**config.mk**
```make
export PLATFORM = asap7
export DESIGN_NAME = hazard_scoreboard_fwd_flat
export DESIGN_NICKNAME = d
export VERILOG_FILES = /design/src/rtl/hazard_scoreboard_fwd_pkg.sv /design/src/rtl/hazard_scoreboard_fwd_if.sv /design/src/rtl/hazard_scoreboard_fwd_mux_prio.sv /design/src/rtl/hazard_scoreboard_fwd.sv /design/src/flat_wrapper.sv
export SDC_FILE = /design/constraint.sdc
export NUM_CORES = 1
export LEC_CHECK = 0
export BUFFER_PORTS_ARGS = -buffer_cell BUFx2_ASAP7_75t_R
export CORE_ASPECT_RATIO = 0.8
export CORE_MARGIN = 2
export CORE_UTILIZATION = 30
export CORNER = TC
export DETAILED_ROUTE_END_ITERATION = 10
export GPL_ROUTABILITY_DRIVEN = 0
export PLACE_DENSITY = 0.57
export SLEW_MARGIN = 20
export SYNTH_ARGS = -nofsm -noshare
export SYNTH_HDL_FRONTEND = slang
export SYNTH_HIERARCHICAL = 1
export SYNTH_MINIMUM_KEEP_SIZE = 0
export SYNTH_SLANG_ARGS = --single-unit
```
**constraint.sdc**
```tcl
# times in ps, capacitances in fF
create_clock -name clk -period 1250 [get_ports clk]
set_input_delay 125 -clock clk [delete_from_list [all_inputs] [get_ports clk]]
set_output_delay 125 -clock clk [all_outputs]
set_load 5 [all_outputs]
```
**src/rtl/hazard_scoreboard_fwd_pkg.sv**
```systemverilog
// Shared core constants: datapath/register-file sizing, the x0 index and
// the nominal result latencies of the execution units.
package hazard_scoreboard_fwd_pkg;

  localparam int RV_XLEN  = 32;
  localparam int RV_NREG  = 32;
  localparam int RV_AW    = $clog2(RV_NREG);
  localparam int RV_LAT_W = 4;

  localparam logic [RV_AW-1:0] X0_IDX = {RV_AW{1'b0}};

  localparam logic [RV_LAT_W-1:0] LAT_ALU  = 4'd0;
  localparam logic [RV_LAT_W-1:0] LAT_LOAD = 4'd1;
  localparam logic [RV_LAT_W-1:0] LAT_MUL  = 4'd3;
  localparam logic [RV_LAT_W-1:0] LAT_DIV  = 4'd8;

  typedef logic [RV_AW-1:0] reg_idx_t;

endpackage

```
**src/rtl/hazard_scoreboard_fwd_if.sv**
```systemverilog
// Issue-side bundle between decode/issue (master) and the hazard unit (slave).
interface hazard_scoreboard_fwd_if
  import hazard_scoreboard_fwd_pkg::*;
#(
  parameter int XLEN  = RV_XLEN,
  parameter int AW    = RV_AW,
  parameter int NSRC  = 2,
  parameter int LAT_W = RV_LAT_W
);
  logic                 issue_valid;
  logic                 issue_regwrite;
  logic [AW-1:0]        issue_rd;
  logic [LAT_W-1:0]     issue_lat;
  logic [NSRC*AW-1:0]   issue_src;
  logic [NSRC-1:0]      issue_src_used;
  logic                 issue_stall;
  logic [NSRC*XLEN-1:0] src_raw_data;
  logic [NSRC*XLEN-1:0] src_data;

  modport master (
    output issue_valid, issue_regwrite, issue_rd, issue_lat,
           issue_src, issue_src_used, src_raw_data,
    input  issue_stall, src_data
  );

  modport slave (
    input  issue_valid, issue_regwrite, issue_rd, issue_lat,
           issue_src, issue_src_used, src_raw_data,
    output issue_stall, src_data
  );
endinterface

```
**src/rtl/hazard_scoreboard_fwd_mux_prio.sv**
```systemverilog
// One source operand: priority forward mux over NFWD ports (port 0 wins),
// falling back to register-file data; x0 always reads as zero.
module hazard_scoreboard_fwd_mux_prio #(
  parameter int XLEN = 32,
  parameter int AW   = 5,
  parameter int NFWD = 2
) (
  input  logic [AW-1:0]        src_i,
  input  logic [XLEN-1:0]      raw_i,
  input  logic [NFWD-1:0]      fwd_valid_i,
  input  logic [NFWD*AW-1:0]   fwd_rd_i,
  input  logic [NFWD*XLEN-1:0] fwd_data_i,
  output logic [XLEN-1:0]      data_o
);

  logic found_s;

  // Pick the youngest matching port; a port writing x0 never matches.
  always_comb begin
    data_o  = raw_i;
    found_s = 1'b0;
    for (int i = 0; i < NFWD; i++) begin
      if (!found_s && fwd_valid_i[i] &&
          (fwd_rd_i[i*AW +: AW] == src_i) &&
          (fwd_rd_i[i*AW +: AW] != {AW{1'b0}})) begin
        data_o  = fwd_data_i[i*XLEN +: XLEN];
        found_s = 1'b1;
      end else begin
        found_s = found_s;
      end
    end
    if (src_i == {AW{1'b0}}) begin
      data_o = {XLEN{1'b0}};
    end else begin
      data_o = data_o;
    end
  end

endmodule

```
**src/rtl/hazard_scoreboard_fwd.sv**
```systemverilog
// Register scoreboard with variable-latency countdown, RAW/WAW issue stall,
// saturating stall counter and per-source priority operand forwarding.
module hazard_scoreboard_fwd
  import hazard_scoreboard_fwd_pkg::*;
#(
  parameter  int XLEN  = RV_XLEN,
  parameter  int NREG  = RV_NREG,
  parameter  int NSRC  = 2,
  parameter  int NFWD  = 2,
  parameter  int LAT_W = RV_LAT_W,
  localparam int AW    = $clog2(NREG)
) (
  input  logic                  clk,
  input  logic                  rst_n,
  hazard_scoreboard_fwd_if.slave iss,
  input  logic [NFWD-1:0]       fwd_valid,
  input  logic [NFWD*AW-1:0]    fwd_rd,
  input  logic [NFWD*XLEN-1:0]  fwd_data,
  input  logic                  retire_valid,
  input  logic [AW-1:0]         retire_rd,
  input  logic                  flush,
  output logic [31:0]           stall_cycles
);

  logic [NREG-1:0]  busy_q, busy_d;
  logic [LAT_W-1:0] cnt_q [NREG];
  logic [LAT_W-1:0] cnt_d [NREG];
  logic [31:0]      stall_cycles_q, stall_cycles_d;
  logic [AW-1:0]    src_a  [NSRC];
  logic [XLEN-1:0]  data_a [NSRC];
  logic             raw_s, waw_s, stall_s, fire_s;

  function automatic logic [LAT_W-1:0] dec_sat(input logic [LAT_W-1:0] v);
    if (v != {LAT_W{1'b0}}) begin
      return v - {{(LAT_W-1){1'b0}}, 1'b1};
    end else begin
      return v;
    end
  endfunction

  // RAW on any pending source, WAW if an older write would land after this one.
  always_comb begin
    raw_s = 1'b0;
    for (int s = 0; s < NSRC; s++) begin
      if (iss.issue_src_used[s] && (src_a[s] != {AW{1'b0}}) &&
          busy_q[src_a[s]] && (cnt_q[src_a[s]] != {LAT_W{1'b0}})) begin
        raw_s = 1'b1;
      end else begin
        raw_s = raw_s;
      end
    end
    waw_s   = iss.issue_regwrite && (iss.issue_rd != {AW{1'b0}}) &&
              busy_q[iss.issue_rd] && (cnt_q[iss.issue_rd] > iss.issue_lat);
    stall_s = iss.issue_valid && (raw_s || waw_s);
    fire_s  = iss.issue_valid && !stall_s && iss.issue_regwrite &&
              (iss.issue_rd != {AW{1'b0}});
  end

  // Scoreboard next state: countdown, then retire, then fire (fire wins); flush clears all.
  always_comb begin
    for (int r = 0; r < NREG; r++) begin
      busy_d[r] = busy_q[r];
      cnt_d[r]  = busy_q[r] ? dec_sat(cnt_q[r]) : cnt_q[r];
    end
    if (flush) begin
      busy_d = {NREG{1'b0}};
      for (int r = 0; r < NREG; r++) begin
        cnt_d[r] = {LAT_W{1'b0}};
      end
    end else begin
      if (retire_valid && (retire_rd != {AW{1'b0}})) begin
        busy_d[retire_rd] = 1'b0;
        cnt_d[retire_rd]  = {LAT_W{1'b0}};
      end else begin
        busy_d = busy_d;
      end
      if (fire_s) begin
        busy_d[iss.issue_rd] = 1'b1;
        cnt_d[iss.issue_rd]  = iss.issue_lat;
      end else begin
        busy_d = busy_d;
      end
    end
    busy_d[0] = 1'b0;
    cnt_d[0]  = {LAT_W{1'b0}};
  end

  // Saturating count of cycles in which issue was held.
  always_comb begin
    if (stall_s && (stall_cycles_q != 32'hFFFF_FFFF)) begin
      stall_cycles_d = stall_cycles_q + 32'd1;
    end else begin
      stall_cycles_d = stall_cycles_q;
    end
  end

  // State registers.
  always_ff @(posedge clk or negedge rst_n) begin
    if (!rst_n) begin
      busy_q         <= {NREG{1'b0}};
      stall_cycles_q <= 32'd0;
      for (int r = 0; r < NREG; r++) begin
        cnt_q[r] <= {LAT_W{1'b0}};
      end
    end else begin
      busy_q         <= busy_d;
      stall_cycles_q <= stall_cycles_d;
      cnt_q          <= cnt_d;
    end
  end

  for (genvar s = 0; s < NSRC; s++) begin : g_src
    assign src_a[s] = iss.issue_src[s*AW +: AW];

    hazard_scoreboard_fwd_mux_prio #(
      .XLEN (XLEN),
      .AW   (AW),
      .NFWD (NFWD)
    ) u_mux (
      .src_i       (src_a[s]),
      .raw_i       (iss.src_raw_data[s*XLEN +: XLEN]),
      .fwd_valid_i (fwd_valid),
      .fwd_rd_i    (fwd_rd),
      .fwd_data_i  (fwd_data),
      .data_o      (data_a[s])
    );
  end

  // Pack per-source operands onto the interface bus.
  always_comb begin
    iss.src_data = {(NSRC*XLEN){1'b0}};
    for (int s = 0; s < NSRC; s++) begin
      iss.src_data[s*XLEN +: XLEN] = data_a[s];
    end
  end

  assign iss.issue_stall = stall_s;
  assign stall_cycles    = stall_cycles_q;

endmodule

```
**src/flat_wrapper.sv**
```systemverilog
// flat-port wrapper written by rule: the top's interface ports become plain ports
module hazard_scoreboard_fwd_flat import hazard_scoreboard_fwd_pkg::*;
#(
  parameter  int XLEN  = RV_XLEN,
  parameter  int NREG  = RV_NREG,
  parameter  int NSRC  = 2,
  parameter  int NFWD  = 2,
  parameter  int LAT_W = RV_LAT_W,
  localparam int AW    = $clog2(NREG)
)
  (clk, rst_n, fwd_valid, fwd_rd, fwd_data, retire_valid, retire_rd, flush, stall_cycles, iss_issue_valid, iss_issue_regwrite, iss_issue_rd, iss_issue_lat, iss_issue_src, iss_issue_src_used, iss_src_raw_data, iss_issue_stall, iss_src_data);
  hazard_scoreboard_fwd_if #(.XLEN(XLEN), .AW(AW), .NSRC(NSRC), .LAT_W(LAT_W)) iss_i ();
  input  logic clk;
  input  logic rst_n;
  input  logic [NFWD-1:0] fwd_valid;
  input  logic [NFWD*AW-1:0] fwd_rd;
  input  logic [NFWD*XLEN-1:0] fwd_data;
  input  logic retire_valid;
  input  logic [AW-1:0] retire_rd;
  input  logic flush;
  output logic [31:0] stall_cycles;
  input wire logic [$bits(iss_i.issue_valid)-1:0] iss_issue_valid;
  input wire logic [$bits(iss_i.issue_regwrite)-1:0] iss_issue_regwrite;
  input wire logic [$bits(iss_i.issue_rd)-1:0] iss_issue_rd;
  input wire logic [$bits(iss_i.issue_lat)-1:0] iss_issue_lat;
  input wire logic [$bits(iss_i.issue_src)-1:0] iss_issue_src;
  input wire logic [$bits(iss_i.issue_src_used)-1:0] iss_issue_src_used;
  input wire logic [$bits(iss_i.src_raw_data)-1:0] iss_src_raw_data;
  output wire logic [$bits(iss_i.issue_stall)-1:0] iss_issue_stall;
  output wire logic [$bits(iss_i.src_data)-1:0] iss_src_data;
  assign iss_i.issue_valid = iss_issue_valid;
  assign iss_i.issue_regwrite = iss_issue_regwrite;
  assign iss_i.issue_rd = iss_issue_rd;
  assign iss_i.issue_lat = iss_issue_lat;
  assign iss_i.issue_src = iss_issue_src;
  assign iss_i.issue_src_used = iss_issue_src_used;
  assign iss_i.src_raw_data = iss_src_raw_data;
  assign iss_issue_stall = iss_i.issue_stall;
  assign iss_src_data = iss_i.src_data;
  hazard_scoreboard_fwd #(.XLEN(XLEN), .NREG(NREG), .NSRC(NSRC), .NFWD(NFWD), .LAT_W(LAT_W)) u_core (.clk(clk), .rst_n(rst_n), .iss(iss_i), .fwd_valid(fwd_valid), .fwd_rd(fwd_rd), .fwd_data(fwd_data), .retire_valid(retire_valid), .retire_rd(retire_rd), .flush(flush), .stall_cycles(stall_cycles));
endmodule
```
* Word-level counts from Yosys, hierarchy flattened
Cells that the tools add are included.
** Word-level totals
- Flip-flop bits (word level) :: 187
- Bits in latches :: 0
- Bits in writable memories :: 0
- ROM bits :: 0
- Input port bits :: 172
- Memories kept :: 0
** Cells by class
- Add/subtract/negate cells :: 32
- Multipliers :: 0
- Div/mod/pow operators :: 0
- $lt $le $gt $ge :: 13
- Eq/ne operators :: 5
- Shifts and indexed selects :: 0
- Mux-type cells :: 104
- Bitwise logic cells :: 9
- Reductions and logical operators :: 74
** Operators with widths (count)
- two-way mux 32 bit :: 10
- two-way mux 4 bit :: 70
- two-way mux 128 bit :: 2
- two-way mux 124 bit :: 2
- nonzero test 4 bit :: 33
- AND 124 x 128 -> 128 bit :: 1
- bitwise mux 128 bit :: 1
- NOT 128 bit :: 1
- subtractor 4 x 1 -> 4 bit (second input constant) :: 31
- binary-select mux 4 bit (select 5 bit) :: 3
- demux 4 bit (select 5 bit) :: 2
- adder 32 x 1 -> 32 bit (second input constant) :: 1
- AND 32 bit :: 1
- inequality test 32 bit (second input constant) :: 1
- NOT 32 bit :: 1
- OR 32 bit :: 1
- nonzero test 5 bit :: 6
- logical AND 1 bit :: 29
- greater-or-equal comparator 6 bit (second input constant) :: 4
- less-than comparator 5 x 6 -> 1 bit (second input constant) :: 4
- NOT 5 -> 6 bit :: 4
- equality test 5 bit :: 4
- binary-select mux 1 bit (select 5 bit) :: 3
- less-than comparator 6 x 1 -> 1 bit (second input constant) :: 2
- 7 further kinds :: 20

* Longest topological paths before layout
Gate-level depths: netlist of run 1.
- Depth after elaboration :: 16
- Gate-level depth with buffers :: 15

* Modules after synthesis
Netlist of run 1, hierarchy kept.
** By module, submodules not included
- hazard_scoreboard_fwd :: instances 1, cells each 1981, area an instance 238.500 um^2, seq. area each 70.888 um^2
- hazard_scoreboard_fwd_mux_prio :: instances 2, cells each 183, area an instance 30.531 um^2, seq. area each 0.000 um^2

* Worst setup path after synthesis of run 1
Ideal clock, no wire load.
- Path type :: input to output
- From :: in iss_issue_rd[1]
- To :: out iss_issue_stall
- Arrival time :: 502.5 ps
- Data required time :: 1125.0 ps
- Path slack :: 622.5 ps
- Stages :: 13
- Buffers on the path :: 5
- Cell sequence :: BUFx2 > BUFx2 > BUFx2 > OA211x2 > OR3x1 > OA21x2 > NAND3x1 > OA222x2 > AOI211x1 > OR2x2 > BUFx3 > BUFx2 > AND2x2
** On the way
- Longest elaborated chain between the ends :: 8
- Elaborated cells on any way between the ends :: 13
** Ends and longest elaborated chain
- from (decl) :: line flat_wrapper.sv:24 : input wire logic [$bits(iss_i.issue_rd)-1:0] iss_issue_rd;
- NOT 5 -> 6 bit (not written as such) :: line hazard_scoreboard_fwd.sv:53 : busy_q[iss.issue_rd] && (cnt_q[iss.issue_rd] > iss.issue_lat);
- binary-select mux 4 bit (select 5 bit) :: line hazard_scoreboard_fwd.sv:53
- two-way mux 4 bit (not written as such) (2 in a row) :: line hazard_scoreboard_fwd.sv:53
- greater-than comparator 4 bit :: line hazard_scoreboard_fwd.sv:53
- logical AND 1 bit (*) :: line hazard_scoreboard_fwd.sv:53
- logical OR 1 bit (*) :: line hazard_scoreboard_fwd.sv:54 : stall_s = iss.issue_valid && (raw_s || waw_s);
- logical AND 1 bit (*) :: line hazard_scoreboard_fwd.sv:54
- to (decl) :: line flat_wrapper.sv:29 : output wire logic [$bits(iss_i.issue_stall)-1:0] iss_issue_stall;
Every way passes the cells marked *; elsewhere a longest branch is shown, timed or not. The select of a mux whose other input is x is not followed.

* Worst setup path after layout of run 1
- From :: in iss_issue_rd[0]
- To :: out iss_issue_stall
The elaborated chain is that of the path after synthesis.

==> results.json, run 1 <==
{
  "synth_common_cells": "210 x INVx1, 192 x OA31x2, 187 x DFFASRHQNx1",
  "tightestPinTransition_ps": 256,
  "drt_pass1_iterations": 7,
  "path_cells": "BUFx2, INVx1, OA211x2, OR3x1, AND4x1, NAND3x1, OA222x2, AOI211x1, OR2x2, AND2x2, BUFx2",
  "root_buffer": "BUFx8",
  "wl_m2_um": 4070,
  "synthFlopType": "DFFASRHQNx1",
  "crit_top_cell": "BUFx2",
  "power_density_nw_per_um2": 1440,
  "areaGrowthSynthToFinish_pct": 9.97,
  "fin_nets": 2812,
  "start_util": 0.303,
  "m4WireLength_um": 1430,
  "ys_types": 44,
  "synth_xor_area_frac": 0.0363,
  "final_core_util": 0.333,
  "arrival_ps": 768,
  "end_kind": "output pin",
  "worst_slack_ps": 357,
  "yosysTopAreaCell": "DFFASRHQNx1",
  "finalSetupViolCount": 0,
  "synth_compound_area_frac": 0.366,
  "rows": 104,
  "drc_errors": 0,
  "htreeDepth": 4,
  "hold_viol": 0,
  "tns_ps": 0,
  "drt-vias-per-instance": 9.06,
  "cts_made_buffers": 17,
  "synth_top_area_share": 0.237,
  "post_cts_resized": 0,
  "clock_skew_ps": 8.15,
  "cts_num_sinks": 187,
  "ys_seq_area_frac": 0.237,
  "required_ps": 1125,
  "place.detailed.hpwl_um": 7260,
  "use_m3": 0.169,
  "pin_count": 269,
  "drive_gt1_frac": 0.401,
  "relSlewSlack": 0.201,
  "antenna_left": 0,
  "critPathMaxStageDelay_ps": 147,
  "post_drt_wl_per_cell_um": 3.58,
  "coreArea_um2": 990,
  "grt-ovfl-total": 0,
  "async_flop_share": 1.00,
  "critPathMaxFanout": 45,
  "m2_usage": 0.233,
  "synth_comb_area_leader": "compound AO/OA/AOI/OAI gates",
  "critical_path_class": "input port to output pin",
  "n_antenna_cell": 0,
  "grt_pass1_vias": 21600,
  "irDropWorstVdd_uv": 1310,
  "avgSynthCellArea_um2": 0.128,
  "synthCells": 2347,
  "synth.area.top_cells": "DFFASRHQNx1 24%, OA31x2 14%, OA21x2 5.7%",
  "grt_max_degree": 128,
  "grt_pass1_wl_um": 14500,
  "cts_buffer_depth": 2,
  "critPathLaunchType": "input port",
  "crit_path_top_delay_cell": "INVx1",
  "path_clk_slew_ps": 15,
  "place_ws_ps": 365,
  "dieArea_um2": 1270,
  "yosys.cell_count.top_type": "INVx1",
  "status": "finished, final reports clean",
  "syn_area_um2": 300,
  "grt_busiest_layer": "M2",
  "wirelength_um": 10400,
  "die_w_um": 39.3,
  "yosysWarningCount": 35,
  "io_buffer_count": 268,
  "wl_m3_um": 4530,
  "hold_buffers": 0,
  "yosys.area_share.adder": 0.000438,
  "yosys.area_share.simple": 0.274,
  "fmax_mhz": 1120,
  "drtIter0Drc": 712,
  "layout_min_cycle_time_ps": 893,
  "ys_ff_latch": 187,
  "cp-startpoint": "iss_issue_rd[0]",
  "grt_usage": 0.0939,
  "hold_path.class": "input port to async pin",
  "die_h_um": 32.3,
  "rsz0062_at_grt": "no",
  "via_count": 26400,
  "leakage_nw": 267,
  "cts_setup_buffers": 0,
  "fin_crit_sh": 0.714,
  "maxCapViolations": 0,
  "cts_tree": "built",
  "m4_usage": 0.0357,
  "drv_slew": 0,
  "worstReg2RegStart": "u_core/cnt_q[41]",
  "insertion_delay_ps": 86
}
[sequential cells by signal (all words and copies together) (netlist names)]
signal	count
u_core/cnt_q	124
u_core/stall_cycles	32
u_core/busy_q	31
[path summary, 6_finish.rpt]
kind                                      endpoint  slack, ps  cells after the start
hold / removal              u_core/stall_cycles[6]         53                      1
hold reg to reg            u_core/stall_cycles[17]         64                      1
min in group clk           u_core/stall_cycles[17]         64                      1
max in group asynchronous          u_core/cnt_q[6]       1007                      3
setup / recovery                   iss_issue_stall        357                     11
setup reg to reg           u_core/stall_cycles[24]        601                     11
[logic make-up (layout without fill, tap and decap cells)]
| group | Yosys count | in the layout |
|---|---|---|
| and+or+nand+nor | 872 | 872 |
| AOI/OAI and AO/OA | 801 | 801 |
| buffers and inverters | 418 | 538 |
| DFF | 187 | 187 |
| xor gates and xnor gates | 67 | 67 |
| adders and majority gates | 1 | 1 |
| other | 1 | 187 |
[layout by cell type, fill, tap and decap left out, types with 7 or more instances in the layout]
master       count
AO21x1         137
AO221x1         17
DFFASRHQNx1    187
OA31x2         192
BUFx16f         16
NOR2x1          87
BUFx2          267
XNOR2x2         43
NAND3x1          7
AOI21x1         67
AND2x2         138
XOR2x2          16
AOI22x1          8
AND5x1          16
OR3x1          108
NAND2x1        126
OAI21x1         13
OR2x2           11
INVx1          209
BUFx3           15
OR4x1           74
AOI211x1        29
OA211x2        141
BUFx6f          12
TIEHIx1        187
AO32x1          17
OA21x2         166
OR5x1           22
AND3x1         141
AND4x1         122
[metal layers]
| layer | vias to the layer above | part of all wire |
|---|---|---|
| M7 | - | 0 |
| M6 | 0 | 0.00019 |
| M5 | 6 | 0.036 |
| M4 | 235 | 0.14 |
| M3 | 2298 | 0.43 |
| M2 | 14800 | 0.39 |
| M1 | 9072 | - |
[layout make-up]
type	count	area, um^2
Clock buffer	21	5.93
Clock inverter	11	1.85
Fill cell	4806	661
Inverter	210	9.21
Multi-Input combinational cell	1741	203
Sequential cell	187	70.9
Tap cell	261	7.61
Tie cell	187	8.18
Timing Repair Buffer	296	23.1
[worst max-delay path: cells and delay by family]
kind                   cells  cell delay (ps)
AOI/OAI and AO/OA          3              160
buffers and inverters      3              251
and+or+nand+nor            5              187
[stage by stage]
step	power [mW]	std cells	hold slack, ps	instance area (um^2)
after global routing	0.490	2914	51.2	329
final	0.475	2914	52.8	329
after detailed placement	0.284	2873	63.7	320
after floorplan	0.245	2533	59.9	308
after global placement	0.284	2873	65.5	320
after CTS	0.475	2905	51.3	328
[report_power, final]
group / total [mW] / switching [mW] / internal (mW)
clock network: 0.190 / 0.0845 / 0.106
logic: 0.167 / 0.106 / 0.0609
registers: 0.118 / 0.00654 / 0.111
Power figures use the tool's default switching activity.
==> inputs of run 2 (changes only) <==
--- a/config.mk
+++ b/config.mk
@@ -5,6 +5,7 @@
 export SDC_FILE = /design/constraint.sdc
 export NUM_CORES = 1
 export LEC_CHECK = 0
+export ABC_AREA = 1
 export BUFFER_PORTS_ARGS = -buffer_cell BUFx2_ASAP7_75t_R
 export CORE_ASPECT_RATIO = 0.8
 export CORE_MARGIN = 2
@@ -12,7 +13,7 @@
 export CORNER = TC
 export DETAILED_ROUTE_END_ITERATION = 10
 export GPL_ROUTABILITY_DRIVEN = 0
-export PLACE_DENSITY = 0.57
+export PLACE_DENSITY = 0.56
 export SLEW_MARGIN = 20
 export SYNTH_ARGS = -nofsm -noshare
 export SYNTH_HDL_FRONTEND = slang
==> constraint.sdc (replaced) <==
# times in ps, capacitances in fF
create_clock -name clk -period 930 [get_ports clk]
set_input_delay 93 -clock clk [delete_from_list [all_inputs] [get_ports clk]]
set_output_delay 93 -clock clk [all_outputs]
set_load 5 [all_outputs]
==> run 2 against run 1 <==
Compared with the run above: clock power is 39% higher; utilization is 0.88 points lower; combinational power is 66% higher; critical path depth stayed put; synthesized cell count is 49% higher; sequential power is 19% higher; global-route usage is 0.22 points lower; clock skew is 3.3 ps higher; final area is 32% higher; sequential cell count stayed put; die area is 31% higher; synthesized area is 35% higher; largest power group is now combinational logic.
==> results.json, run 2 <==
{
  "synth.area.top_cells": "DFFASRHQNx1 17%, OAI21x1 13%, NAND3x1 11%",
  "yosys.cell_count.top_type": "OAI21x1",
  "pin_count": 269,
  "die_w_um": 45.1,
  "path_cells": "BUFx2, BUFx3, XOR2x2, NOR2x1, NAND2x1, NOR2x1, NAND2x2, INVx4, NOR2x2, NOR2x2, BUFx2",
  "synthCells": 3502,
  "required_ps": 837,
  "tightestPinTransition_ps": 253,
  "yosysTopAreaCell": "DFFASRHQNx1",
  "areaGrowthSynthToFinish_pct": 6.99,
  "rrSetupSlack_ps": 391,
  "wl_m3_um": 5780,
  "async_flop_share": 1.00,
  "antenna_left": 0,
  "rows": 121,
  "grt_pass1_wl_um": 18600,
  "end_kind": "output pin",
  "cts_made_buffers": 17,
  "status": "finished, final reports clean",
  "via_count": 33200,
  "rsz0062_at_grt": "no",
  "cts_buffer_depth": 2,
  "coreArea_um2": 1340,
  "maxCapViolations": 0,
  "n_antenna_cell": 0,
  "critPathMaxStageDelay_ps": 117,
  "cts_setup_buffers": 0,
  "wl_m2_um": 5420,
  "ys_ff_latch": 187,
  "place.detailed.hpwl_um": 9480,
  "tns_ps": 0,
  "synth_top_area_share": 0.175,
  "path_clk_slew_ps": 14,
  "hold_viol": 0,
  "drc_errors": 0,
  "fin_crit_sh": 0.773,
  "io_buffer_count": 268,
  "reg2reg_to": "u_core/busy_q[2]",
  "htreeDepth": 4,
  "critPathMaxFanout": 33,
  "root_buffer": "BUFx8",
  "insertion_delay_ps": 91,
  "grt_max_degree": 104,
  "synth_common_cells": "441 x OAI21x1, 387 x INVx1, 387 x NAND2x1",
  "drtIter0Drc": 587,
  "hold_buffers": 0,
  "drt_pass1_iterations": 4,
  "critPathLaunchType": "input port",
  "synthFlopType": "DFFASRHQNx1",
  "largest_reg_flops": 124,
  "avgSynthCellArea_um2": 0.116,
  "wirelength_um": 13100,
  "mostFrequentLayoutCells": "441 x OAI21x1, 387 x NAND2x1, 386 x INVx1, 378 x NOR2x1, 279 x AOI21x1",
  "m4WireLength_um": 1490,
  "crit_end": "iss_src_data[62]",
  "irDropWorstVdd_uv": 1530,
  "dieArea_um2": 1660,
  "total_power_mw": 0.684,
  "cts_tree": "built",
  "yosysWarningCount": 35,
  "grt_usage": 0.0918,
  "fin_nets": 3962,
  "start_util": 0.303,
  "fmax_mhz": 1390,
  "post_drt_wl_per_cell_um": 3.20,
  "cts_num_sinks": 187,
  "mostFrequentLayoutCell": "OAI21x1",
  "relSlewSlack": 0.211,
  "die_h_um": 36.9,
  "leakage_nw": 360,
  "drt-vias-per-instance": 8.10,
  "grt_pass1_vias": 27900,
  "post_cts_resized": 0,
  "arrival_ps": 626,
  "crit_path_top_delay_cell": "INVx4",
  "ys_types": 41,
  "worstReg2RegStart": "u_core/cnt_q[109]",
  "drv_slew": 0,
  "cp-startpoint": "iss_issue_src[5]",
  "grt-ovfl-total": 0,
  "ys_seq_area_frac": 0.175,
  "drive_gt1_frac": 0.215,
  "critical_path_class": "input port to output pin",
  "power_density_nw_per_um2": 1570,
  "regMostFlops": "u_core/cnt_q",
  "layout_min_cycle_time_ps": 719,
  "hold_path.class": "input port to async pin",
  "finalSetupViolCount": 0,
  "reg2regPathDepth": 16,
  "syn_area_um2": 406,
  "clock_skew_ps": 11.5
}
==> run 2: cell count changes in the layout (fill, tap and decap cells not counted), moves of 71 or more <==
cell     delta
AND4x1    -120
AO21x1     +88
INVx1     +177
OAI21x1   +428
AOI21x1   +212
NOR2x2    +135
OR4x1      -71
OA211x2   -131
NAND3x1   +263
NOR2x1    +291
NAND2x1   +261
OR3x1      -71
OA21x2     -80
OA31x2    -192
==> run 2: how the worst min path moves through the flow <==
stage,startpoint,endpoint,slack [ps],cells past startpoint
2_1_floorplan,rst_n,u_core/busy_q[10],72,0
3_3_place_gp,u_core/stall_cycles[31],u_core/stall_cycles[31],71,2
3_5_place_dp,u_core/stall_cycles[31],u_core/stall_cycles[31],71,2
4_1_cts,rst_n,u_core/cnt_q[106],14,1
5_1_grt,rst_n,u_core/cnt_q[106],14,1
6_report,rst_n,u_core/cnt_q[106],20,1
==> run 2: per-stage QoR <==
stage	instances	util	worst slack [ps]	cell area, um^2	hold slack, ps
final	4106	0.324	211	434	20.2
after global routing	4106	0.324	190	434	13.7
after CTS	4100	0.322	234	432	14.4
after detailed placement	4068	0.316	214	424	71.4
after global placement	4068	0.316	208	424	70.7
after floorplan	3688	-	449	414	71.8
==> run 2: cell families (layout without fill, tap and decap cells) <==
group	after synthesis	count (layout)	synth area share
simple gates	1514	1514	0.402
xor+xnor	40	40	0.0160
buf+inv	652	767	0.103
compound gates	1108	1108	0.304
flops	187	187	0.175
other cells	1	187	0.000108
==> run 2: per-layer routing <==
layer  vias to the layer above  track usage
M7                           -            0
M6                           0            0
M5                           6       0.0230
M4                         231       0.0312
M3                        2304        0.167
M2                       18800        0.229
M1                       11900            -
==> run 2: layout make-up <==
type / instances / area, um^2
Multi-Input combinational cell: 2662 / 293
Clock inverter: 9 / 1.31
Inverter: 415 / 18.8
Tap cell: 303 / 8.84
Sequential cell: 187 / 70.9
Timing Repair Buffer: 320 / 27.0
Fill cell: 6551 / 907
Clock buffer: 23 / 6.34
Tie cell: 187 / 8.18
==> run 2: report_power, final <==
part           total (mW)  internal (mW)  switching (mW)
Clock               0.265          0.149           0.116
Sequential          0.141          0.136         0.00502
Combinational       0.278         0.0762           0.201
Total               0.684          0.361           0.322
==> run 2: worst max-delay path: cells and delay by family <==
family | cells | cell delay, ps
xor+xnor | 1 | 41
buf+inv | 4 | 244
simple gates | 6 | 170
==> inputs of run 3 (changes only) <==
==> constraint.sdc (replaced) <==
# times in ps, capacitances in fF
create_clock -name clk -period 690 [get_ports clk]
set_input_delay 69 -clock clk [delete_from_list [all_inputs] [get_ports clk]]
set_output_delay 69 -clock clk [all_outputs]
set_load 5 [all_outputs]
==> run 3 against run 2 <==
Compared with the run above: final cell count up 0.66%; register-to-register slack worse by 230 ps; final area up 0.84%.
==> results.json, run 3 (synthesized netlist as in run 2, its figures left out) <==
{
  "insertion_delay_ps": 95,
  "path_clk_slew_ps": 14,
  "status": "finished, final reports clean",
  "drv_slew": 0,
  "regMostFlops": "u_core/cnt_q",
  "drtIter0Drc": 689,
  "coreArea_um2": 1340,
  "leakage_nw": 366,
  "pin_count": 269,
  "largest_reg_flops": 124,
  "required_ps": 621,
  "grt_max_degree": 81,
  "areaGrowthSynthToFinish_pct": 7.88,
  "die_w_um": 45.1,
  "critical_path_class": "input port to output pin",
  "arrival_ps": 533,
  "drc_errors": 0,
  "maxCapViolations": 0,
  "fmax_mhz": 1660,
  "relSlewSlack": 0.203,
  "htreeDepth": 4,
  "place.detailed.hpwl_um": 9750,
  "power_density_nw_per_um2": 2100,
  "mostFrequentLayoutCell": "OAI21x1",
  "tns_ps": 0,
  "rows": 121,
  "hold_viol": 0,
  "drt_pass1_iterations": 4,
  "tightestPinTransition_ps": 255,
  "clock_skew_ps": 17.8,
  "antenna_left": 0,
  "cts_made_buffers": 17,
  "place_ws_ps": 104,
  "critPathLaunchType": "input port",
  "cts_tree": "built",
  "root_buffer": "BUFx8",
  "drive_gt1_frac": 0.220,
  "die_h_um": 36.9,
  "fin_crit_sh": 0.873,
  "post_drt_wl_per_cell_um": 3.16,
  "via_count": 33100,
  "grt_usage": 0.0915,
  "io_buffer_count": 268,
  "start_util": 0.303,
  "layout_min_cycle_time_ps": 602,
  "mostFrequentLayoutCells": "441 x OAI21x1, 387 x NAND2x1, 386 x INVx1, 378 x NOR2x1, 279 x AOI21x1",
  "hold_path.class": "input port to async pin",
  "grt_pass1_wl_um": 18600,
  "irDropWorstVdd_uv": 1820,
  "critPathMaxFanout": 48,
  "drt-vias-per-instance": 8.02,
  "cts_setup_buffers": 0,
  "dieArea_um2": 1660,
  "cts_num_sinks": 187,
  "n_antenna_cell": 0,
  "cts_buffer_depth": 2,
  "rsz0062_at_grt": "no",
  "worst_slack_ps": 87.9,
  "grt-ovfl-total": 0,
  "finalSetupViolCount": 0,
  "grt_pass1_vias": 28200,
  "end_kind": "output pin",
  "wirelength_um": 13100,
  "fin_nets": 3989
}
-- run 3: cell count changes in the layout (fill, tap and decap cells not counted), sizes merged --
cell / delta
CKINVDC: +1
BUF: +22
INV: +4
-- run 3: final timing paths --
| kind | from | endpoint | slack [ps] | depth (start not counted) |
|---|---|---|---|---|
| max in group asynchronous | rst_n | u_core/cnt_q[90] | 506 | 4 |
| setup / recovery | iss_issue_src[0] | iss_issue_stall | 88 | 15 |
| setup reg to reg | u_core/busy_q[30] | u_core/cnt_q[14] | 164 | 15 |
| hold reg to reg | u_core/stall_cycles[31] | u_core/stall_cycles[31] | 71 | 2 |
| hold / removal | rst_n | u_core/cnt_q[106] | 10 | 2 |
| min in group clk | flush | u_core/cnt_q[101] | 12 | 3 |
-- run 3: metal layers --
layer	routed length, um	track usage	vias to the layer above
M1	-	-	11900
M2	5240	0.224	18600
M3	5700	0.165	2269
M4	1660	0.0369	263
M5	446	0.0222	13
M6	21	0.00115	3
M7	1	0.000100	-
-- run 3: where the power goes --
part	leakage, nW	switching, mW	internal (mW)	total (mW)
Clock	10.8	0.167	0.184	0.351
Combinational	329	0.271	0.107	0.379
Sequential	26.3	0.00680	0.183	0.190
Total	366	0.445	0.475	0.920
-- run 3: worst max-delay path: stages --
cell,delay (ps)
BUFx2,20
BUFx6f,33
NAND2x2,78
INVx3,36
AOI22x1,25
AND2x2,29
INVx1,11
NAND2x1,13
AOI21x1,14
NAND2x1,17
NAND2x1,12
NOR2x1,12
NOR2x1,20
AOI21x1,48
BUFx2,44
-- run 3: metrics by stage --
step                power (mW)  area, um^2  hold WS [ps]  utilization  cells
floorplan                0.492         414          47.8            -   3688
global placement         0.568         428          71.8        0.319   4095
detailed placement       0.569         428          71.6        0.319   4095
CTS                      0.918         436          2.38        0.325   4128
global route             0.946         438          3.89        0.327   4133
finish                   0.920         438          9.77        0.327   4133
-- run 3: timing repair --
action                                  4_1_cts  5_1_grt
endpoints found under the hold margin        44        2
hold buffers                                  1        1
resized for setup                             0        0
endpoints found under the setup margin        0        0
-- run 3: final cells by class --
type	instances	area, um^2
clock buffers	18	5.51
clock inverters	14	2.17
fillers	6547	903
inverters	415	18.8
multi-input cells	2662	293
flip-flops and latches	187	70.9
well taps	303	8.84
tie cells	187	8.18
repair buffers	347	30.6
